This run uses the IHP SG13G2 PDK with a modified .lib file. The gates' delay, capacitance and power values were changed, so the results differ from those of the original IHP SG13G2. The other PDK files (.lef, .gds, wire RC) are unchanged.

$ cat src/rtl/microwave_pkg.sv
// Shared types and constants for the microwave countdown timer.
// Optional build macro: DOOR_INTERLOCK_EN (adds a door_open input to the bus).
package microwave_pkg;

  typedef enum logic [1:0] {
    IDLE  = 2'd0,
    RUN   = 2'd1,
    PAUSE = 2'd2
  } state_e;

  localparam logic [3:0] BCD_NINE = 4'd9;
  localparam logic [3:0] BCD_FIVE = 4'd5;

  // Prescaler width covers TICKS_PER_SEC up to 127.
  localparam int PRESC_W = 7;

  typedef struct packed {
    logic [3:0] min_tens;
    logic [3:0] min_ones;
    logic [3:0] sec_tens;
    logic [3:0] sec_ones;
  } mmss_t;

  // Saturate a loaded digit to the largest legal value for its position.
  function automatic logic [3:0] bcd_clamp(input logic [3:0] d, input logic [3:0] max_val);
    return (d > max_val) ? max_val : d;
  endfunction

endpackage

$ cat src/rtl/microwave_countdown_if.sv
// Control/status bus between the front-panel controller (master) and the
// countdown block (slave). Handshake: there is no valid/ready pair; every
// control input is a one-cycle strobe sampled on the rising clock edge, and
// every status output is a registered level valid one cycle after the strobe.
// Optional build macro: DOOR_INTERLOCK_EN adds the door_open level input.
interface microwave_countdown_if;
  import microwave_pkg::*;

  logic       tick;
  logic       load;
  logic [3:0] load_min_tens;
  logic [3:0] load_min_ones;
  logic [3:0] load_sec_tens;
  logic [3:0] load_sec_ones;
  logic       start;
  logic       pause;
  logic       clear;
`ifdef DOOR_INTERLOCK_EN
  logic       door_open;
`endif
  logic [3:0] min_tens;
  logic [3:0] min_ones;
  logic [3:0] sec_tens;
  logic [3:0] sec_ones;
  logic       running;
  logic       done;
  state_e     state_dbg;

  modport master (
    output tick, load, load_min_tens, load_min_ones, load_sec_tens, load_sec_ones,
    output start, pause, clear,
`ifdef DOOR_INTERLOCK_EN
    output door_open,
`endif
    input  min_tens, min_ones, sec_tens, sec_ones, running, done, state_dbg
  );

  modport slave (
    input  tick, load, load_min_tens, load_min_ones, load_sec_tens, load_sec_ones,
    input  start, pause, clear,
`ifdef DOOR_INTERLOCK_EN
    input  door_open,
`endif
    output min_tens, min_ones, sec_tens, sec_ones, running, done, state_dbg
  );

endinterface

$ cat src/rtl/bcd_digit_down.sv
// One BCD digit of the countdown borrow chain. Purely combinational: given
// the current digit and a decrement enable, produces the next digit and a
// borrow into the next-more-significant digit when wrapping 0 -> MAX_VAL.
module bcd_digit_down
  import microwave_pkg::*;
#(
  parameter logic [3:0] MAX_VAL = BCD_NINE
) (
  input  logic [3:0] i_digit,
  input  logic       i_dec,
  output logic [3:0] o_digit,
  output logic       o_borrow
);

  logic w_zero;
  assign w_zero = (i_digit == 4'd0);

  // Decrement with wrap to the digit's maximum on underflow.
  always_comb begin
    o_digit  = i_digit;
    o_borrow = 1'b0;
    if (i_dec) begin
      o_borrow = w_zero;
      o_digit  = w_zero ? MAX_VAL : (i_digit - 4'd1);
    end
  end

endmodule

$ cat src/rtl/microwave_countdown.sv
// BCD mm:ss countdown timer for a microwave oven. Counts divider ticks into
// seconds and decrements the displayed time, with load/start/pause/clear
// control and a one-cycle done pulse when 00:00 is reached.
// Optional build macro: DOOR_INTERLOCK_EN (door_open forces RUN -> PAUSE).
module microwave_countdown
  import microwave_pkg::*;
#(
  parameter int TICKS_PER_SEC = 10
) (
  input logic                  clk,
  input logic                  rst,
  microwave_countdown_if.slave bus
);

  state_e             r_state;
  logic [PRESC_W-1:0] r_presc;
  mmss_t              r_time;
  logic               r_running;
  logic               r_done;

  state_e             w_state_nxt;
  logic [PRESC_W-1:0] w_presc_nxt;
  mmss_t              w_time_nxt;
  logic               w_done_nxt;
  mmss_t              w_time_dec;
  mmss_t              w_time_ld;
  logic               w_b_so;
  logic               w_b_st;
  logic               w_b_mo;
  logic               w_b_mt;
  logic               w_sec_wrap;
  logic               w_time_zero;
  logic               w_dec_zero;

  localparam logic [PRESC_W-1:0] PRESC_LAST = PRESC_W'(TICKS_PER_SEC - 1);

  // Borrow chain: the seconds-ones digit always decrements; each higher
  // digit decrements only when the one below it wraps.
  bcd_digit_down #(.MAX_VAL(BCD_NINE)) u_sec_ones (
    .i_digit(r_time.sec_ones), .i_dec(1'b1),   .o_digit(w_time_dec.sec_ones), .o_borrow(w_b_so)
  );
  bcd_digit_down #(.MAX_VAL(BCD_FIVE)) u_sec_tens (
    .i_digit(r_time.sec_tens), .i_dec(w_b_so), .o_digit(w_time_dec.sec_tens), .o_borrow(w_b_st)
  );
  bcd_digit_down #(.MAX_VAL(BCD_NINE)) u_min_ones (
    .i_digit(r_time.min_ones), .i_dec(w_b_st), .o_digit(w_time_dec.min_ones), .o_borrow(w_b_mo)
  );
  bcd_digit_down #(.MAX_VAL(BCD_NINE)) u_min_tens (
    .i_digit(r_time.min_tens), .i_dec(w_b_mo), .o_digit(w_time_dec.min_tens), .o_borrow(w_b_mt)
  );

  assign w_time_ld.min_tens = bcd_clamp(bus.load_min_tens, BCD_NINE);
  assign w_time_ld.min_ones = bcd_clamp(bus.load_min_ones, BCD_NINE);
  assign w_time_ld.sec_tens = bcd_clamp(bus.load_sec_tens, BCD_FIVE);
  assign w_time_ld.sec_ones = bcd_clamp(bus.load_sec_ones, BCD_NINE);

  assign w_sec_wrap  = (r_presc == PRESC_LAST);
  assign w_time_zero = (r_time == '0);
  // A min_tens borrow would mean underflow below 00:00; never treated as zero.
  assign w_dec_zero  = (w_time_dec == '0) && !w_b_mt;

  // Next-state, prescaler and time selection in control-priority order.
  always_comb begin
    w_state_nxt = r_state;
    w_presc_nxt = r_presc;
    w_time_nxt  = r_time;
    w_done_nxt  = 1'b0;
    if (bus.clear) begin
      w_state_nxt = IDLE;
      w_presc_nxt = '0;
      w_time_nxt  = '0;
    end
`ifdef DOOR_INTERLOCK_EN
    else if (bus.door_open) begin
      if (r_state == RUN) w_state_nxt = PAUSE;
    end
`endif
    else if (bus.load) begin
      if (r_state != RUN) begin
        w_time_nxt = w_time_ld;
        if (r_state == PAUSE) w_presc_nxt = '0;
      end
    end else if (bus.pause) begin
      if (r_state == RUN) w_state_nxt = PAUSE;
    end else if (bus.start) begin
      if (r_state != RUN && !w_time_zero) begin
        w_state_nxt = RUN;
        if (r_state == IDLE) w_presc_nxt = '0;
      end
    end else if (bus.tick && r_state == RUN) begin
      if (w_sec_wrap) begin
        w_presc_nxt = '0;
        w_time_nxt  = w_time_dec;
        if (w_dec_zero) begin
          w_state_nxt = IDLE;
          w_done_nxt  = 1'b1;
        end
      end else begin
        w_presc_nxt = r_presc + PRESC_W'(1);
      end
    end
  end

  // State, prescaler, time and registered status outputs.
  always_ff @(posedge clk) begin
    if (rst) begin
      r_state   <= IDLE;
      r_presc   <= '0;
      r_time    <= '0;
      r_running <= 1'b0;
      r_done    <= 1'b0;
    end else begin
      r_state   <= w_state_nxt;
      r_presc   <= w_presc_nxt;
      r_time    <= w_time_nxt;
      r_running <= (w_state_nxt == RUN);
      r_done    <= w_done_nxt;
    end
  end

  assign bus.min_tens  = r_time.min_tens;
  assign bus.min_ones  = r_time.min_ones;
  assign bus.sec_tens  = r_time.sec_tens;
  assign bus.sec_ones  = r_time.sec_ones;
  assign bus.running   = r_running;
  assign bus.done      = r_done;
  assign bus.state_dbg = r_state;

endmodule

$ cat src/flat_wrapper.sv
// flat-port wrapper written by rule: the top's interface ports become plain ports
module microwave_countdown_flat import microwave_pkg::*;
#(
  parameter int TICKS_PER_SEC = 10
)
  (clk, rst, bus_tick, bus_load, bus_load_min_tens, bus_load_min_ones, bus_load_sec_tens, bus_load_sec_ones, bus_start, bus_pause, bus_clear, bus_min_tens, bus_min_ones, bus_sec_tens, bus_sec_ones, bus_running, bus_done, bus_state_dbg);
  microwave_countdown_if bus_i ();
  input logic clk;
  input logic rst;
  input wire logic [$bits(bus_i.tick)-1:0] bus_tick;
  input wire logic [$bits(bus_i.load)-1:0] bus_load;
  input wire logic [$bits(bus_i.load_min_tens)-1:0] bus_load_min_tens;
  input wire logic [$bits(bus_i.load_min_ones)-1:0] bus_load_min_ones;
  input wire logic [$bits(bus_i.load_sec_tens)-1:0] bus_load_sec_tens;
  input wire logic [$bits(bus_i.load_sec_ones)-1:0] bus_load_sec_ones;
  input wire logic [$bits(bus_i.start)-1:0] bus_start;
  input wire logic [$bits(bus_i.pause)-1:0] bus_pause;
  input wire logic [$bits(bus_i.clear)-1:0] bus_clear;
  output wire logic [$bits(bus_i.min_tens)-1:0] bus_min_tens;
  output wire logic [$bits(bus_i.min_ones)-1:0] bus_min_ones;
  output wire logic [$bits(bus_i.sec_tens)-1:0] bus_sec_tens;
  output wire logic [$bits(bus_i.sec_ones)-1:0] bus_sec_ones;
  output wire logic [$bits(bus_i.running)-1:0] bus_running;
  output wire logic [$bits(bus_i.done)-1:0] bus_done;
  output wire logic [$bits(bus_i.state_dbg)-1:0] bus_state_dbg;
  assign bus_i.tick = bus_tick;
  assign bus_i.load = bus_load;
  assign bus_i.load_min_tens = bus_load_min_tens;
  assign bus_i.load_min_ones = bus_load_min_ones;
  assign bus_i.load_sec_tens = bus_load_sec_tens;
  assign bus_i.load_sec_ones = bus_load_sec_ones;
  assign bus_i.start = bus_start;
  assign bus_i.pause = bus_pause;
  assign bus_i.clear = bus_clear;
  assign bus_min_tens = bus_i.min_tens;
  assign bus_min_ones = bus_i.min_ones;
  assign bus_sec_tens = bus_i.sec_tens;
  assign bus_sec_ones = bus_i.sec_ones;
  assign bus_running = bus_i.running;
  assign bus_done = bus_i.done;
  assign bus_state_dbg = bus_i.state_dbg;
  microwave_countdown #(.TICKS_PER_SEC(TICKS_PER_SEC)) u_core (.clk(clk), .rst(rst), .bus(bus_i));
endmodule
$ cat config.mk
export PLATFORM = ihp-sg13g2
export DESIGN_NAME = microwave_countdown_flat
export DESIGN_NICKNAME = d
export VERILOG_FILES = /design/src/rtl/microwave_pkg.sv /design/src/rtl/microwave_countdown_if.sv /design/src/rtl/bcd_digit_down.sv /design/src/rtl/microwave_countdown.sv /design/src/flat_wrapper.sv
export SDC_FILE = /design/constraint.sdc
export NUM_CORES = 1
export LEC_CHECK = 0
export BUFFER_PORTS_ARGS = -buffer_cell sg13g2_buf_2
export CAP_MARGIN = 15
export CORE_UTILIZATION = 25
export CTS_CLUSTER_DIAMETER = 200
export DETAILED_ROUTE_END_ITERATION = 10
export GPL_TIMING_DRIVEN = 0
export LIB_FILES = /design/modified/sg13g2_stdcell_typ_1p20V_25C.lib
export PLACE_DENSITY = 0.41
export SKIP_CTS_REPAIR_TIMING = 1
export SYNTH_ARGS = -nofsm -noshare
export SYNTH_HDL_FRONTEND = slang
export SYNTH_HIERARCHICAL = 1
export SYNTH_SLANG_ARGS = --single-unit
$ cat constraint.sdc
create_clock -name clk -period 1.5 [get_ports clk]
set_clock_uncertainty 0.15 [all_clocks]
set_input_delay 0.3 -clock clk [delete_from_list [all_inputs] [get_ports clk]]
set_output_delay 0.3 -clock clk [all_outputs]
set_load 0.01 [all_outputs]
$ cat ihp-sg13g2_excerpts/config.mk
# From ihp-sg13g2/config.mk (excerpt)
# The design's config.mk overrides what is set with ?=.
export DONT_USE_CELLS += \
sg13g2_lgcp_1 \
sg13g2_sighold \
sg13g2_slgcp_1 \
sg13g2_dfrbp_2
export MIN_ROUTING_LAYER    ?= Metal2
export MAX_ROUTING_LAYER    ?= Metal5
$ cat ihp-sg13g2_excerpts/tech.lef
# From ihp-sg13g2/lef/sg13g2_tech.lef (excerpt)
LAYER Metal2
  TYPE ROUTING ;
  DIRECTION VERTICAL ;
  PITCH 0.48 ;
  WIDTH 0.20 ;
END Metal2
LAYER Metal3
  TYPE ROUTING ;
  DIRECTION HORIZONTAL ;
  PITCH 0.42 ;
  WIDTH 0.20 ;
END Metal3
LAYER Metal4
  TYPE ROUTING ;
  DIRECTION VERTICAL ;
  PITCH 0.48 ;
  WIDTH 0.20 ;
END Metal4
LAYER Metal5
  TYPE ROUTING ;
  DIRECTION HORIZONTAL ;
  PITCH 0.42 ;
  WIDTH 0.20 ;
END Metal5
# From ihp-sg13g2/lef/sg13g2_stdcell.lef (excerpt)
SITE CoreSite
  CLASS CORE ;
  SIZE 0.48 BY 3.78 ;
END CoreSite
$ cat ihp-sg13g2_excerpts/setRC.tcl
# From ihp-sg13g2/setRC.tcl (excerpt)
# Resistance in kohm and capacitance in pF, per um of wire. Final timing uses extracted values instead.
set_layer_rc -layer Metal2 -resistance 2.53519E-03 -capacitance 1.69121E-04
set_layer_rc -layer Metal3 -resistance 1.54329E-03 -capacitance 1.82832E-04
set_layer_rc -layer Metal4 -resistance 6.31424E-04 -capacitance 1.66454E-04
set_layer_rc -layer Metal5 -resistance 6.84051E-04 -capacitance 8.57431E-05
set_wire_rc -signal -resistance 2.07259E-03 -capacitance 1.73072E-04
set_wire_rc -clock -resistance 2.48603E-03 -capacitance 1.44812E-04
$ cat ihp-sg13g2_excerpts/modified/cells.lib
/* Modified .lib (not the original IHP SG13G2 values) */
/* Excerpt of the modified library that the flow read. It holds, for a selection of cell families,
   the type with the most instances after synthesis (run 1). It also covers part of the worst setup
   path after layout (run 1). Some of that path's arcs have their delay table, with only the index
   points near the path's slews and loads. Where several tables fit an arc's edges, the slowest sets
   its delay; tables that set no delay on this path are left out. The other tables are samples, cut
   to their first index points. Everything else is left out. */
/* /design/modified/sg13g2_stdcell_typ_1p20V_25C.lib (modified) */
library (sg13g2_stdcell_typ_1p20V_25C) {
  delay_model : table_lookup;
  capacitive_load_unit (1,pf);
  leakage_power_unit : "1pW";
  time_unit : "1ns";
  voltage_unit : "1V";
  nom_voltage : 1.2;
  power_lut_template (POWER_7x7ds1) {
    variable_1 : input_transition_time;
    variable_2 : total_output_net_capacitance;
  }
  lu_table_template (TIMING_DELAY_7x7ds1) {
    variable_1 : input_net_transition;
    variable_2 : total_output_net_capacitance;
  }
  power_lut_template (passive_POWER_7x1ds1) {
    variable_1 : input_transition_time;
  }
  cell (sg13g2_a21oi_1) {
    area : 9.072;
    cell_leakage_power : 61.8176;
    pin (Y) {
      direction : "output";
      function : "!((A1*A2)+B1)";
      max_capacitance : 0.3;
    }
    pin (A1) {
      direction : "input";
      capacitance : 0.00379754;
    }
    pin (A2) {
      direction : "input";
      capacitance : 0.00384236;
    }
    pin (B1) {
      direction : "input";
      capacitance : 0.00362665;
    }
  }
  cell (sg13g2_a22oi_1) {
    area : 10.8486;
    pin (Y) {
      direction : "output";
      function : "!((A1*A2)+(B1*B2))";
      max_capacitance : 0.3;
      timing () {
        related_pin : "A2";
        timing_sense : negative_unate;
        timing_type : combinational;
        when : "(A1 * B1)";
        cell_rise (TIMING_DELAY_7x7ds1) {
          index_1 ("0.0186, 0.0966, 0.174");
          index_2 ("0.001, 0.0234");
          values ( \
            "0.0466575, 0.146049", \
            "0.0694923, 0.171723", \
            "0.083787, 0.193274" \
          );
        }
      }
    }
    pin (A1) {
      direction : "input";
      capacitance : 0.00391055;
    }
    pin (A2) {
      direction : "input";
      capacitance : 0.00390057;
    }
    pin (B1) {
      direction : "input";
      capacitance : 0.00382772;
    }
    pin (B2) {
      direction : "input";
      capacitance : 0.00379939;
    }
  }
  cell (sg13g2_and2_1) {
    area : 9.072;
    cell_leakage_power : 115.592;
    pin (X) {
      direction : "output";
      function : "(A*B)";
      max_capacitance : 0.3;
    }
    pin (A) {
      direction : "input";
      capacitance : 0.00236458;
    }
    pin (B) {
      direction : "input";
      capacitance : 0.00235859;
    }
  }
  cell (sg13g2_and2_2) {
    area : 10.8864;
    pin (X) {
      direction : "output";
      function : "(A*B)";
      max_capacitance : 0.6;
      timing () {
        related_pin : "A";
        timing_sense : positive_unate;
        timing_type : combinational;
        cell_rise (TIMING_DELAY_7x7ds1) {
          index_1 ("0.0186, 0.0966, 0.174");
          index_2 ("0.001, 0.0468");
          values ( \
            "0.0763351, 0.148714", \
            "0.110151, 0.183312", \
            "0.134354, 0.209286" \
          );
        }
      }
    }
    pin (A) {
      direction : "input";
      capacitance : 0.00236094;
    }
    pin (B) {
      direction : "input";
      capacitance : 0.00237449;
    }
  }
  cell (sg13g2_buf_1) {
    area : 7.2576;
    cell_leakage_power : 118.039;
    pin (X) {
      direction : "output";
      function : "A";
      max_capacitance : 0.3;
      timing () {
        related_pin : "A";
        timing_sense : positive_unate;
        timing_type : combinational;
        cell_rise (TIMING_DELAY_7x7ds1) {
          index_1 ("0.0186, 0.0966");
          index_2 ("0.001, 0.0234");
          values ( \
            "0.0347906, 0.0807205", \
            "0.058082, 0.10446" \
          );
        }
      }
    }
    pin (A) {
      direction : "input";
      capacitance : 0.00212759;
    }
  }
  cell (sg13g2_dfrbpq_1) {
    area : 48.9888;
    cell_leakage_power : 474.78;
    pin (Q) {
      direction : "output";
      function : "IQ";
      max_capacitance : 0.3;
    }
    pin (CLK) {
      direction : "input";
      capacitance : 0.0025758;
      internal_power () {
        rise_power (passive_POWER_7x1ds1) {
          index_1 ("0.0186, 0.0966, 0.174");
          values ( \
            "0.0206575, 0.0199351, 0.0199845" \
          );
        }
      }
    }
    pin (D) {
      direction : "input";
      capacitance : 0.00132025;
    }
    pin (RESET_B) {
      direction : "input";
      capacitance : 0.00473059;
    }
    ff (IQ,IQN) {
      clear : "RESET_B'";
      clocked_on : "CLK";
      next_state : "D";
    }
  }
  cell (sg13g2_dfrbpq_2) {
    area : 50.8032;
    pin (Q) {
      direction : "output";
      function : "IQ";
      max_capacitance : 0.6;
      timing () {
        related_pin : "CLK";
        timing_sense : non_unate;
        timing_type : rising_edge;
        cell_fall (TIMING_DELAY_7x7ds1) {
          index_1 ("0.0186, 0.0966");
          index_2 ("0.001, 0.0468");
          values ( \
            "0.151784, 0.208544", \
            "0.185979, 0.242673" \
          );
        }
      }
    }
    pin (CLK) {
      direction : "input";
      capacitance : 0.00258453;
    }
    pin (D) {
      direction : "input";
      capacitance : 0.00132365;
    }
    pin (RESET_B) {
      direction : "input";
      capacitance : 0.00477157;
    }
    ff (IQ,IQN) {
      clear : "RESET_B'";
      clocked_on : "CLK";
      next_state : "D";
    }
  }
  cell (sg13g2_inv_1) {
    area : 5.4432;
    cell_leakage_power : 45.3623;
    pin (Y) {
      direction : "output";
      function : "!(A)";
      max_capacitance : 0.3;
      timing () {
        related_pin : "A";
        timing_sense : negative_unate;
        timing_type : combinational;
        cell_rise (TIMING_DELAY_7x7ds1) {
          index_1 ("0.0186, 0.0966");
          index_2 ("0.001, 0.0234, 0.039");
          values ( \
            "0.0170687, 0.0704644, 0.106354", \
            "0.0330617, 0.105725, 0.143044" \
          );
        }
      }
    }
    pin (A) {
      direction : "input";
      capacitance : 0.00306817;
    }
  }
  cell (sg13g2_mux2_1) {
    area : 18.144;
    cell_leakage_power : 179.827;
    pin (X) {
      direction : "output";
      function : "(!S*A0)+(S*A1)";
      max_capacitance : 0.3;
      timing () {
        related_pin : "A0";
        timing_sense : positive_unate;
        timing_type : combinational;
        cell_rise (TIMING_DELAY_7x7ds1) {
          index_1 ("0.0186, 0.0966, 0.174");
          index_2 ("0.001, 0.0234, 0.039");
          values ( \
            "0.0567666, 0.107509, 0.139404", \
            "0.0822841, 0.133266, 0.16523", \
            "0.0996486, 0.151272, 0.183339" \
          );
        }
      }
    }
    pin (A0) {
      direction : "input";
      capacitance : 0.00250249;
    }
    pin (A1) {
      direction : "input";
      capacitance : 0.00259615;
    }
    pin (S) {
      direction : "input";
      capacitance : 0.00454528;
    }
  }
  cell (sg13g2_nand2_1) {
    area : 7.2576;
    cell_leakage_power : 41.4353;
    pin (Y) {
      direction : "output";
      function : "!(A*B)";
      max_capacitance : 0.3;
    }
    pin (A) {
      direction : "input";
      capacitance : 0.00389601;
    }
    pin (B) {
      direction : "input";
      capacitance : 0.00402046;
    }
  }
  cell (sg13g2_nand3_1) {
    area : 9.072;
    pin (Y) {
      direction : "output";
      function : "!(A*B*C)";
      max_capacitance : 0.3;
      timing () {
        related_pin : "A";
        timing_sense : negative_unate;
        timing_type : combinational;
        cell_rise (TIMING_DELAY_7x7ds1) {
          index_1 ("0.0186, 0.0966, 0.174");
          index_2 ("0.001, 0.0234, 0.039");
          values ( \
            "0.0130655, 0.0455875, 0.0676393", \
            "0.02514, 0.0675077, 0.0902685", \
            "0.0311317, 0.0849267, 0.11031" \
          );
        }
      }
    }
    pin (A) {
      direction : "input";
      capacitance : 0.00388769;
    }
    pin (B) {
      direction : "input";
      capacitance : 0.00406281;
    }
    pin (C) {
      direction : "input";
      capacitance : 0.00402188;
    }
  }
  cell (sg13g2_nor2_1) {
    area : 7.2576;
    cell_leakage_power : 80.4358;
    pin (Y) {
      direction : "output";
      function : "!(A+B)";
      max_capacitance : 0.3;
      internal_power () {
        related_pin : "B";
        rise_power (POWER_7x7ds1) {
          index_1 ("0.0186, 0.0966");
          index_2 ("0.001, 0.0234");
          values ( \
            "0.00259791, 0.00308382", \
            "0.00250089, 0.00278923" \
          );
        }
      }
    }
    pin (A) {
      direction : "input";
      capacitance : 0.00297987;
    }
    pin (B) {
      direction : "input";
      capacitance : 0.00286068;
    }
  }
  cell (sg13g2_nor2_2) {
    area : 10.8864;
    pin (Y) {
      direction : "output";
      function : "!(A+B)";
      max_capacitance : 0.3;
      timing () {
        related_pin : "B";
        timing_sense : negative_unate;
        timing_type : combinational;
        cell_rise (TIMING_DELAY_7x7ds1) {
          index_1 ("0.0186, 0.0966, 0.174");
          index_2 ("0.001, 0.0234");
          values ( \
            "0.0164623, 0.0526381", \
            "0.02734, 0.0706183", \
            "0.0329374, 0.0856549" \
          );
        }
      }
    }
    pin (A) {
      direction : "input";
      capacitance : 0.00568725;
    }
    pin (B) {
      direction : "input";
      capacitance : 0.00549223;
    }
  }
  cell (sg13g2_o21ai_1) {
    area : 9.072;
    cell_leakage_power : 101.312;
    pin (Y) {
      direction : "output";
      function : "!((A1+A2)*B1)";
      max_capacitance : 0.3;
      timing () {
        related_pin : "A1";
        timing_sense : negative_unate;
        timing_type : combinational;
        cell_rise (TIMING_DELAY_7x7ds1) {
          index_1 ("0.0186, 0.0966");
          index_2 ("0.001, 0.0234, 0.039");
          values ( \
            "0.05481, 0.183374, 0.271407", \
            "0.0781856, 0.209946, 0.298211" \
          );
        }
      }
    }
    pin (A1) {
      direction : "input";
      capacitance : 0.00455159;
    }
    pin (A2) {
      direction : "input";
      capacitance : 0.00450981;
    }
    pin (B1) {
      direction : "input";
      capacitance : 0.004333;
    }
  }
  cell (sg13g2_or2_1) {
    area : 9.072;
    cell_leakage_power : 73.5328;
    pin (X) {
      direction : "output";
      function : "(A+B)";
      max_capacitance : 0.3;
    }
    pin (A) {
      direction : "input";
      capacitance : 0.00241938;
    }
    pin (B) {
      direction : "input";
      capacitance : 0.00225118;
    }
  }
  cell (sg13g2_or4_1) {
    area : 14.5152;
    pin (X) {
      direction : "output";
      function : "(A+B+C+D)";
      max_capacitance : 0.3;
      timing () {
        related_pin : "B";
        timing_sense : positive_unate;
        timing_type : combinational;
        cell_fall (TIMING_DELAY_7x7ds1) {
          index_1 ("0.0186, 0.0966, 0.174");
          index_2 ("0.001, 0.0234, 0.039");
          values ( \
            "0.172259, 0.254845, 0.29402", \
            "0.197458, 0.280194, 0.319541", \
            "0.216274, 0.299589, 0.33916" \
          );
        }
      }
    }
    pin (A) {
      direction : "input";
      capacitance : 0.00253609;
    }
    pin (B) {
      direction : "input";
      capacitance : 0.00244721;
    }
    pin (C) {
      direction : "input";
      capacitance : 0.0024151;
    }
    pin (D) {
      direction : "input";
      capacitance : 0.00233464;
    }
  }
  cell (sg13g2_tiehi) {
    area : 7.2576;
    cell_leakage_power : 29.033;
    pin (L_HI) {
      direction : "output";
      function : "1";
    }
  }
  cell (sg13g2_xor2_1) {
    area : 14.5152;
    cell_leakage_power : 158.943;
    pin (X) {
      direction : "output";
      function : "(A^B)";
      max_capacitance : 0.3;
      timing () {
        related_pin : "B";
        timing_sense : positive_unate;
        timing_type : combinational;
        when : "!A";
        cell_rise (TIMING_DELAY_7x7ds1) {
          index_1 ("0.0186, 0.0966");
          index_2 ("0.001, 0.0234");
          values ( \
            "0.06363, 0.172845", \
            "0.0902496, 0.201311" \
          );
        }
      }
      internal_power () {
        related_pin : "B";
        rise_power (POWER_7x7ds1) {
          index_1 ("0.0186, 0.0966");
          index_2 ("0.001, 0.0234");
          values ( \
            "0.00942537, 0.00887", \
            "0.00850104, 0.0084274" \
          );
        }
      }
    }
    pin (A) {
      direction : "input";
      capacitance : 0.00769866;
    }
    pin (B) {
      direction : "input";
      capacitance : 0.00688172;
    }
  }
}
# results with the modified .lib
Cells and area after synthesis (run 1), for the excerpt's cell types
Cells by type: nor2_1 (number 35, area of all instances 254.0 sq um); dfrbpq_1 (number 27, area of all instances 1322.7 sq um); nand2_1 (number 13, area of all instances 94.3 sq um); a21oi_1 (number 12, area of all instances 108.9 sq um); o21ai_1 (number 10, area of all instances 90.7 sq um); and2_1 (number 9, area of all instances 81.6 sq um); inv_1 (number 9, area of all instances 49.0 sq um); xor2_1 (number 8, area of all instances 116.1 sq um); or2_1 (number 8, area of all instances 72.6 sq um); buf_1 (number 7, area of all instances 50.8 sq um); mux2_1 (number 6, area of all instances 108.9 sq um); or4_1 (number 3, area of all instances 43.5 sq um); nand3_1 (number 3, area of all instances 27.2 sq um); a22oi_1 (number 2, area of all instances 21.7 sq um); nor2_2 (number 1, area of all instances 10.9 sq um); tiehi (number 1, area of all instances 7.3 sq um); other types (17) (number 83, area of all instances 972.5 sq um); all cells (number 237, area of all instances 3432.8 sq um).

Cell delays on the worst setup path of the routed design (run 1)
Loads are pin plus wire capacitance. Wire resistance can move a delay away from a plain table lookup.

Path type: register to register. Launch clock arrival: 0.1350 ns.

Arcs: dfrbpq_2 (arc CLK to Q, transitions rise to fall, wire delay to the input 0.0000 ns, input transition 0.0385 ns, fanout 4, output load 0.0199 pF, arc delay 0.1838 ns, output arrival 0.3188 ns); nand2b_2 (arc A_N to Y, transitions fall to fall, wire delay to the input 0.0003 ns, input transition 0.0393 ns, fanout 3, output load 0.0139 pF, arc delay 0.0630 ns, output arrival 0.3821 ns); nor3_2 (arc B to Y, transitions fall to rise, wire delay to the input 0.0001 ns, input transition 0.0278 ns, fanout 2, output load 0.0130 pF, arc delay 0.0643 ns, output arrival 0.4466 ns); nor2b_2 (arc B_N to Y, transitions rise to rise, wire delay to the input 0.0002 ns, input transition 0.0644 ns, fanout 2, output load 0.0116 pF, arc delay 0.0700 ns, output arrival 0.5168 ns); nand2b_2 (arc B to Y, transitions rise to fall, wire delay to the input 0.0001 ns, input transition 0.0404 ns, fanout 4, output load 0.0167 pF, arc delay 0.0357 ns, output arrival 0.5526 ns); nor2_2 (arc B to Y, transitions fall to rise, wire delay to the input 0.0001 ns, input transition 0.0322 ns, fanout 2, output load 0.0105 pF, arc delay 0.0342 ns, output arrival 0.5869 ns); and2_2 (arc A to X, transitions rise to rise, wire delay to the input 0.0001 ns, input transition 0.0346 ns, fanout 2, output load 0.0164 pF, arc delay 0.1076 ns, output arrival 0.6946 ns); nand2b_2 (arc B to Y, transitions rise to fall, wire delay to the input 0.0003 ns, input transition 0.0465 ns, fanout 4, output load 0.0187 pF, arc delay 0.0392 ns, output arrival 0.7341 ns); nor3_2 (arc B to Y, transitions fall to rise, wire delay to the input 0.0001 ns, input transition 0.0355 ns, fanout 2, output load 0.0081 pF, arc delay 0.0539 ns, output arrival 0.7881 ns); nor2b_2 (arc B_N to Y, transitions rise to rise, wire delay to the input 0.0000 ns, input transition 0.0511 ns, fanout 2, output load 0.0152 pF, arc delay 0.0721 ns, output arrival 0.8603 ns); nand2b_2 (arc B to Y, transitions rise to fall, wire delay to the input 0.0002 ns, input transition 0.0482 ns, fanout 4, output load 0.0188 pF, arc delay 0.0397 ns, output arrival 0.9002 ns); nor3_2 (arc B to Y, transitions fall to rise, wire delay to the input 0.0001 ns, input transition 0.0359 ns, fanout 2, output load 0.0118 pF, arc delay 0.0628 ns, output arrival 0.9631 ns); xor2_1 (arc B to X, transitions rise to rise, wire delay to the input 0.0001 ns, input transition 0.0615 ns, fanout 2, output load 0.0089 pF, arc delay 0.1170 ns, output arrival 1.0802 ns); nor4_2 (arc D to Y, transitions rise to fall, wire delay to the input 0.0000 ns, input transition 0.0901 ns, fanout 1, output load 0.0101 pF, arc delay 0.0318 ns, output arrival 1.1120 ns); nand3_1 (arc A to Y, transitions fall to rise, wire delay to the input 0.0001 ns, input transition 0.0274 ns, fanout 2, output load 0.0142 pF, arc delay 0.0341 ns, output arrival 1.1462 ns); nor4_2 (arc D to Y, transitions rise to fall, wire delay to the input 0.0003 ns, input transition 0.0381 ns, fanout 1, output load 0.0043 pF, arc delay 0.0179 ns, output arrival 1.1644 ns); or4_1 (arc B to X, transitions fall to fall, wire delay to the input 0.0000 ns, input transition 0.0186 ns, fanout 2, output load 0.0092 pF, arc delay 0.2022 ns, output arrival 1.3667 ns); a22oi_1 (arc A2 to Y, transitions fall to rise, wire delay to the input 0.0001 ns, input transition 0.0568 ns, fanout 1, output load 0.0035 pF, arc delay 0.0691 ns, output arrival 1.4359 ns).

Data arrival time: 1.4359 ns. Data required time: 1.3690 ns. Slack: -0.0670 ns.

# results with the modified .lib
==> reports/results.tsv, run 1 <==
metric	value	unit
maxSlewViolCount	0	
mostFrequentLayoutCells	buf_2 (45), nor2_1 (34), buf_1 (29), tiehi (29), dfrbpq_1 (24)	
post_synth_main_area_contributors	dfrbpq_1 (39%), nor2_1 (7.4%), nor3_1 (5.5%)	
cpMostUsedCell	nand2b_2	
insertion_delay	0.14	ns
nNetsFinal	360	
startpoint	u_core/bus.sec_ones[0]	
cts_tree	built	
crit_fanout	4	
antenna_left	0	
leakage	304	nW
die-area	23200	um2
dpl.hpwl	7010	um
synthesis.instances	237	
io-pin-count	43	
wl	8810	um
drive_above_1_share	22.0	%
grt_overflow	0	
rrSetupSlack	-0.07	ns
yosys_register_bits	27	
synth_top_cell_by_area	dfrbpq_1	
avgSynthCellArea	14.5	um2
syn_area	3430	um2
slowest_stage	or4_1	
r2r_start	u_core/bus.sec_ones[0]	
tightestPinTransition	0.203	ns
vias_per_cell	5.63	
synth_seq_area_share	38.5	%
synth_flop_cell	dfrbpq_1	
synth_top_area_share	38.5	%
p_total	2.53	mW
fin_area	4320	um2
gp_congestion	0.486	
grt_pass1_wl	13300	um
drtIter0Drc	77	
clkSinkCount	27	
root_buffer	buf_4	
via_count	1892	
drcViolationCount	0	
hold_start	u_core/r_presc[6]	
start_util	26.0	%
grt_max_degree	9	
h-tree-depth	2	
synthToLayoutAreaGrowth	25.9	%
antennaDiodeCount	0	
final_common_cell	buf_2	
die_h	152	um
fp.dieW	152	um
routedWlPerCell	26.2	um
endpoint_kind	flip-flop	
rows	30	
setup_slack	-0.0670	ns
cts_buffers	5	
vdd.ir_drop.worst	5.83	mV
finalHoldViolCount	0	
status	finished, violations left	
yosys_warnings	8	
dpl.cell_count	316	
port_buffers	42	
arrival	1.44	ns
cp.required	1.37	ns
maxCapViolations	0	
synth_cell_types	33	
setup_viol	2	
layout.cells.non_filler	336	
critPathLaunchType	flip-flop	
final.period_utilization	104	%
crit_type	flip-flop to flip-flop	
final_util	32.7	%
critPathCapture	u_core/bus.running	
clockBufferDepth	2	
grt_antenna_before_repair	0	
min_path_cells	2	
worst_path_largest_cell_delay	0.20	ns
post-route-min-period	1.57	ns
rsz0062_at_grt	true	
hold_class	flip-flop to flip-flop	
cp_cell_sequence	nand2b_2, nor3_2, nor2b_2, nand2b_2, nor2_2, and2_2, nand2b_2, nor3_2, nor2b_2, nand2b_2, nor3_2, xor2_1, nor4_2, nand3_1, nor4_2, or4_1, a22oi_1	
ff2ff_path_depth	17	
coreArea	13200	um2
slew_headroom	91.9	%
p_per_area	585	nW/um2
cpLargestDelayFamily	simple AND/OR/NAND/NOR gates	
firstDrtPassIters	4	
path_depth	17	
drv_fanout	0	
grt_pass1_vias	1941	
postPlaceCellArea	4080	um2
violations	negative setup slack	
path_buf_inv	0	
fmax	638	MHz
track_usage	5.16	%
clkTransAtPathRegs	0.04	ns
nWellTaps	0	
r2r_end	u_core/bus.running	
[worst min-delay path: stages, from the launching register on]
cell	delay, ns
dfrbpq_1	0.17
xnor2_1	0.07
nor2_1	0.01
[worst min path at each step]
stage | end | slack (ns)
finish | u_core/r_presc[6] | 0.13
global route | u_core/r_presc[6] | 0.14
CTS | u_core/r_presc[6] | 0.13
detailed placement | u_core/r_presc[6] | 0.12
global placement | u_core/r_presc[6] | 0.12
floorplan | u_core/r_presc[6] | 0.11
[final cells by class]
| type | count | area, um2 |
|---|---|---|
| Fill cell | 912 | 8910 |
| Multi-Input combinational cell | 190 | 2000 |
| Sequential cell | 27 | 1330 |
| Timing Repair Buffer | 65 | 550 |
| Tie cell | 29 | 210 |
| Buffer | 10 | 98.0 |
| Clock buffer | 6 | 81.6 |
| Inverter | 9 | 49.0 |
[cell families (layout without fill, tap and decap cells)]
kind of cell	Yosys count	count (layout)	synth area share, %
compound gates	38	38	12.0
xor+xnor	13	13	5.50
buf+inv	19	90	4.28
flops	27	27	38.5
mux	6	6	3.17
other cells	1	29	0.211
simple gates	133	133	36.3
[flip-flops by register name (all words and copies together), names as in the netlist]
register / count
u_core/bus.sec_tens: 4
u_core/bus.done: 1
u_core/r_presc: 7
u_core/bus.running: 1
u_core/bus.min_ones: 4
u_core/bus.state_dbg: 2
u_core/bus.min_tens: 4
u_core/bus.sec_ones: 4
[metal layers]
metal / GRT usage, % / routed length, um / vias to the layer above
Metal5: 0 / 0 / -
Metal4: 0 / 69 / 0
Metal3: 8.36 / 3940 / 16
Metal2: 12.8 / 4800 / 853
Metal1: - / - / 1023
[metrics by stage]
step	TNS, ns	worst slack, ns	hold slack [ns]
2_1_floorplan	0	0.0239	0.109
3_3_place_gp	-0.338	-0.171	0.124
3_5_place_dp	-0.548	-0.181	0.118
4_1_cts	-0.437	-0.202	0.130
5_1_grt	-0.229	-0.153	0.143
6_report	-0.0718	-0.0670	0.126
[Yosys cell counts, drive strengths merged, types with 5 or more instances]
library cell / n
nor3: 24
nand2b: 6
nand2: 13
xor2: 8
inv: 9
a21oi: 13
and2: 9
nor2: 36
dfrbpq: 27
a21o: 6
xnor2: 5
nor4: 13
buf: 10
a221oi: 7
nor2b: 10
o21ai: 10
or2: 8
mux2: 6
[report_power, final]
part           switching, mW  internal [mW]
Combinational          0.162          0.163
Sequential            0.0213           1.86
Clock                  0.164          0.152
Note: power is estimated with default switching activity, not from simulation.
==> inputs of run 2 (changes only) <==
--- a/config.mk
+++ b/config.mk
@@ -5,6 +5,7 @@
 export SDC_FILE = /design/constraint.sdc
 export NUM_CORES = 1
 export LEC_CHECK = 0
+export ABC_AREA = 1
 export BUFFER_PORTS_ARGS = -buffer_cell sg13g2_buf_2
 export CAP_MARGIN = 15
 export CORE_UTILIZATION = 25
@@ -12,7 +13,7 @@
 export DETAILED_ROUTE_END_ITERATION = 10
 export GPL_TIMING_DRIVEN = 0
 export LIB_FILES = /design/modified/sg13g2_stdcell_typ_1p20V_25C.lib
-export PLACE_DENSITY = 0.41
+export PLACE_DENSITY = 0.4
 export SKIP_CTS_REPAIR_TIMING = 1
 export SYNTH_ARGS = -nofsm -noshare
 export SYNTH_HDL_FRONTEND = slang
# results with the modified .lib
==> reports/results.tsv, run 2 <==
metric	value	unit
multiInputGateArea	2470	um2
gp_congestion	0.452	
switching_share	16.0	%
wl_metal4	97	um
wl_metal3	4340	um
synth_top_area_share	31.7	%
synthToLayoutAreaGrowth	21.3	%
clockBufferDepth	2	
nNetsFinal	479	
setup_viol	0	
insertion_delay	0.14	ns
rsz0062_at_grt	true	
p_sw	0.427	mW
wl	9880	um
clkTransAtPathRegs	0.04	ns
layout.area.seq	1330	um2
grt_antenna_before_repair	0	
slew_headroom	89.4	%
synth_cell_types	27	
firstDrtPassIters	4	
wl_metal2	5440	um
p_per_area	526	nW/um2
io-pin-count	43	
track_usage	5.08	%
mostFrequentLayoutCells	nand2_1 (74), nor2_1 (66), buf_2 (45)	
routedWlPerCell	21.7	um
intPower	2.23	mW
crit_type	flip-flop to flip-flop	
rows	33	
finalHoldViolCount	0	
vias_per_cell	5.04	
dpl.hpwl	7990	um
drive_above_1_share	27.0	%
setup_slack	0.0869	ns
leakage	369	nW
seqPwrFrac	71.1	%
antenna_left	0	
start_util	26.0	%
power.share.clock	12.5	%
tightestPinTransition	0.267	ns
fmax	708	MHz
vdd.ir_drop.worst	20.4	mV
endpoint_kind	flip-flop	
yosys_register_bits	27	
synth_top_cell_by_area	dfrbpq_1	
critPathLaunchType	flip-flop	
via_count	2294	
nFillCells	1161	
clkSinkCount	27	
synth_seq_area_share	31.7	%
die-area	27000	um2
cts_buffers	5	
postPlaceCellArea	4800	um2
antennaDiodeCount	0	
cp.required	1.39	ns
h-tree-depth	2	
combPwrFrac	16.4	%
largest_reg_flops	7	
post-route-min-period	1.41	ns
pre_cts_ws	-0.0539	ns
syn_area	4170	um2
final.period_utilization	94.2	%
final_common_cell	nand2_1	
coreArea	16000	um2
post_synth_main_area_contributors	dfrbpq_1 (32%), nand2_1 (13%), nor2_1 (12%)	
netlist_top_cells_count	nand2_1 (75), nor2_1 (67), dfrbpq_1 (27)	
fin_area	5060	um2
drtIter0Drc	80	
nWellTaps	0	
grt_max_degree	9	
yosys_warnings	8	
maxCapViolations	0	
grt_overflow	0	
cts_tree	built	
grt_pass1_vias	2331	
synth_flop_cell	dfrbpq_1	
arrival	1.30	ns
drcViolationCount	0	
port_buffers	41	
crit_fanout	6	
hold_class	flip-flop to flip-flop	
drv_fanout	0	
yosysMostFrequentCell	nand2_1	
maxSlewViolCount	0	
die_h	164	um
synthesis.instances	353	
status	finished clean	
top_layer	Metal4	
avgSynthCellArea	11.8	um2
fp.dieW	164	um
top_register	u_core/r_presc	
grt_pass1_wl	15100	um
root_buffer	buf_4	
-- run 2: cell types whose count changed in the layout (fill, tap and decap cells not counted), sizes merged, moves of 11 or more --
cell / previous run / this run
nor2b: 10 / 23
nor2: 36 / 89
inv: 9 / 37
nor3: 24 / 13
nor4: 13 / 1
nand3: 3 / 17
nand2: 13 / 90
-- run 2: metrics by stage --
step / utilization (%) / power (mW) / cells / hold WS [ns] / setup TNS, ns
2_1_floorplan: - / 2.21 / 381 / 0.0916 / 0
3_3_place_gp: 29.6 / 2.32 / 422 / 0.102 / -0.0583
3_5_place_dp: 29.9 / 2.32 / 430 / 0.103 / -0.105
4_1_cts: 30.5 / 2.65 / 436 / 0.114 / -0.156
5_1_grt: 31.5 / 2.76 / 455 / 0.130 / -0.161
6_report: 31.5 / 2.66 / 455 / 0.111 / 0
-- run 2: layout make-up --
cell class / count / area share [%]
Multi-Input combinational cell: 279 / 48.8
Sequential cell: 27 / 26.3
Timing Repair Buffer: 68 / 11.2
Inverter: 37 / 5.13
Tie cell: 29 / 4.16
Buffer: 9 / 2.83
Clock buffer: 6 / 1.61
-- run 2: worst paths after layout --
| path | cells after the start | startpoint | slack [ns] | to |
|---|---|---|---|---|
| min reg2reg | 2 | u_core/r_presc[3] | 0.11 | u_core/r_presc[3] |
| max reg2reg | 25 | u_core/bus.sec_ones[0] | 0.09 | u_core/bus.running |
| min | 2 | u_core/r_presc[3] | 0.11 | u_core/r_presc[3] |
| max | 25 | u_core/bus.sec_ones[0] | 0.09 | u_core/bus.running |
-- run 2: kinds of logic (layout without fill, tap and decap cells) --
| group | after synthesis | count (layout) | synth area share, % |
|---|---|---|---|
| DFF | 27 | 27 | 31.7 |
| other | 1 | 29 | 0.174 |
| buffers and inverters | 46 | 120 | 9.66 |
| AOI/OAI and AO/OA | 20 | 20 | 4.82 |
| and+or+nand+nor | 259 | 259 | 53.6 |
-- run 2: metal layers --
metal,vias to the layer above,GRT usage (%)
Metal4,0,0
Metal2,967,12.5
Metal3,25,8.29
Metal1,1302,-
Metal5,-,0
-- run 2: power by group through the flow --
stage               sequential [mW]  clock [mW]  combinational (mW)
finish                         1.89       0.332               0.436
global route                   1.89       0.381               0.485
CTS                            1.89       0.352               0.413
detailed placement             1.91           0               0.411
global placement               1.91           0               0.406
floorplan                      1.91           0               0.303
-- run 2: worst max-delay path: stages (launching register included) --
cell and delay (ns):
dfrbpq_2 0.19, nor2_2 0.03, nand3_1 0.06, nor2_2 0.06
inv_4 0.03, nor2_2 0.03, nand3_1 0.06, nor2b_2 0.07
inv_4 0.03, nor2_2 0.03, nand3_1 0.05, nor2_2 0.06
inv_4 0.03, nor2_2 0.03, nand3_1 0.06, nor2_2 0.04
nor2b_2 0.02, nor2_2 0.03, nand2_1 0.02, nor2b_1 0.03
nand2b_1 0.03, nor2b_2 0.04, nand2_1 0.02, nor2b_1 0.04
nor2b_2 0.03, nor3_2 0.02
==> inputs of run 3 (changes only) <==
--- a/config.mk
+++ b/config.mk
@@ -8,12 +8,14 @@
 export ABC_AREA = 1
 export BUFFER_PORTS_ARGS = -buffer_cell sg13g2_buf_2
 export CAP_MARGIN = 15
+export CELL_PAD_IN_SITES_DETAIL_PLACEMENT = 0
+export CELL_PAD_IN_SITES_GLOBAL_PLACEMENT = 2
 export CORE_UTILIZATION = 25
 export CTS_CLUSTER_DIAMETER = 200
 export DETAILED_ROUTE_END_ITERATION = 10
 export GPL_TIMING_DRIVEN = 0
 export LIB_FILES = /design/modified/sg13g2_stdcell_typ_1p20V_25C.lib
-export PLACE_DENSITY = 0.4
+export PLACE_DENSITY = 0.6
 export SKIP_CTS_REPAIR_TIMING = 1
 export SYNTH_ARGS = -nofsm -noshare
 export SYNTH_HDL_FRONTEND = slang
==> constraint.sdc (replaced) <==
create_clock -name clk -period 1.73 [get_ports clk]
set_clock_uncertainty 0.15 [all_clocks]
set_input_delay 0.346 -clock clk [delete_from_list [all_inputs] [get_ports clk]]
set_output_delay 0.346 -clock clk [all_outputs]
set_load 0.01 [all_outputs]
# results with the modified .lib
==> reports/results.tsv, run 3 (synthesis gave the netlist of run 2 again) <==
metric	value	unit
status	finished clean	
setup_viol	0	
hold_slack	0.109	ns
fp.dieW	164	um
drtIter0Drc	82	
nNetsFinal	460	
maxSlewViolCount	0	
finalHoldViolCount	0	
hold_class	flip-flop to flip-flop	
final_util	30.5	%
postPlaceCellArea	4800	um2
setup_slack	0.178	ns
crit_type	flip-flop to flip-flop	
clockBufferDepth	2	
die-area	27000	um2
via_count	2249	
grt_pass1_wl	16000	um
maxCapViolations	0	
tightestPinTransition	0.251	ns
gp_congestion	0.480	
p_total	2.29	mW
insertion_delay	0.14	ns
crit_fanout	5	
vias_per_cell	5.16	
final.period_utilization	89.7	%
root_buffer	buf_4	
io-pin-count	43	
nFillCells	1153	
slew_headroom	90.0	%
layout.cells.non_filler	436	
die_h	164	um
port_buffers	41	
drive_above_1_share	26.4	%
tns	0	ns
drcViolationCount	0	
rsz0062_at_grt	false	
grt_overflow	0	
fmax	644	MHz
top_register	u_core/r_presc	
dpl.cell_count	430	
pre_cts_ws	0.150	ns
largest_reg_flops	7	
clkTransAtPathRegs	0.04	ns
firstDrtPassIters	4	
post-route-min-period	1.55	ns
mostFrequentLayoutCells	nand2_1 (75), nor2_1 (67), buf_2 (45)	
clkSinkCount	27	
cts_buffers	5	
fin_area	4890	um2
antennaDiodeCount	0	
p_per_area	469	nW/um2
grt_pass1_vias	2373	
vdd.ir_drop.worst	2.99	mV
rows	33	
leakage	374	nW
cts_tree	built	
coreArea	16000	um2
critPathLaunchType	flip-flop	
start_util	26.0	%
synthToLayoutAreaGrowth	17.2	%
h-tree-depth	2	
routedWlPerCell	23.8	um
track_usage	5.46	%
antenna_left	0	
final_common_cell	nand2_1	
dpl.hpwl	8470	um
drv_fanout	0	
grt_max_degree	9	
wl	10400	um
cp.required	1.62	ns
arrival	1.44	ns
grt_antenna_before_repair	0	
nWellTaps	0	
endpoint_kind	flip-flop	
rrSetupSlack	0.18	ns
[run 3: per-layer routing]
layer   part of all wire (%)  GRT usage, %  wire length [um]  up-vias
Metal2                    51          12.7              5320      972
Metal3                    49          9.42              5040       15
Metal1                     -             -                 -     1262
Metal4                  0.29             0                30        0
Metal5                     0             0                 0        -
[run 3: layout make-up]
type	instances	area [um2]	area share [%]
multi-input combinational	279	2440	49.9
sequential	27	1330	27.1
timing repair buffer	49	430	8.79
inverter	37	259	5.31
tie	29	210	4.30
buffer	9	143	2.93
clock buffer	6	81.6	1.67
[run 3: critical path, stage by stage (launching register included)]
cell and delay (ns):
dfrbpq_1 0.21, inv_2 0.05, nand3_1 0.07, nor2_2 0.08
inv_4 0.03, nor2_2 0.03, nand3_1 0.07, nor2b_2 0.07
inv_4 0.03, nor2_2 0.03, nand3_1 0.06, nor2_2 0.07
inv_4 0.03, nor2_2 0.03, nand3_1 0.06, nor2_2 0.04
nor2b_1 0.02, nor2_1 0.04, nand2_1 0.02, nor2b_1 0.05
nand2b_1 0.03, nor2b_1 0.06, nand2_1 0.03, nor2b_1 0.04
nor2b_1 0.04, nor3_1 0.02
[run 3: power breakdown]
group | internal, mW | switching, mW
logic | 0.165 | 0.194
clock network | 0.132 | 0.162
registers | 1.62 | 0.0198
total | 1.92 | 0.376
[run 3: final timing paths]
path,start,end,depth (start not counted)
max reg2reg,u_core/bus.sec_ones[2],u_core/bus.running,25
max,u_core/bus.sec_ones[2],u_core/bus.running,25
min reg2reg,u_core/r_presc[3],u_core/r_presc[3],2
min,u_core/r_presc[3],u_core/r_presc[3],2
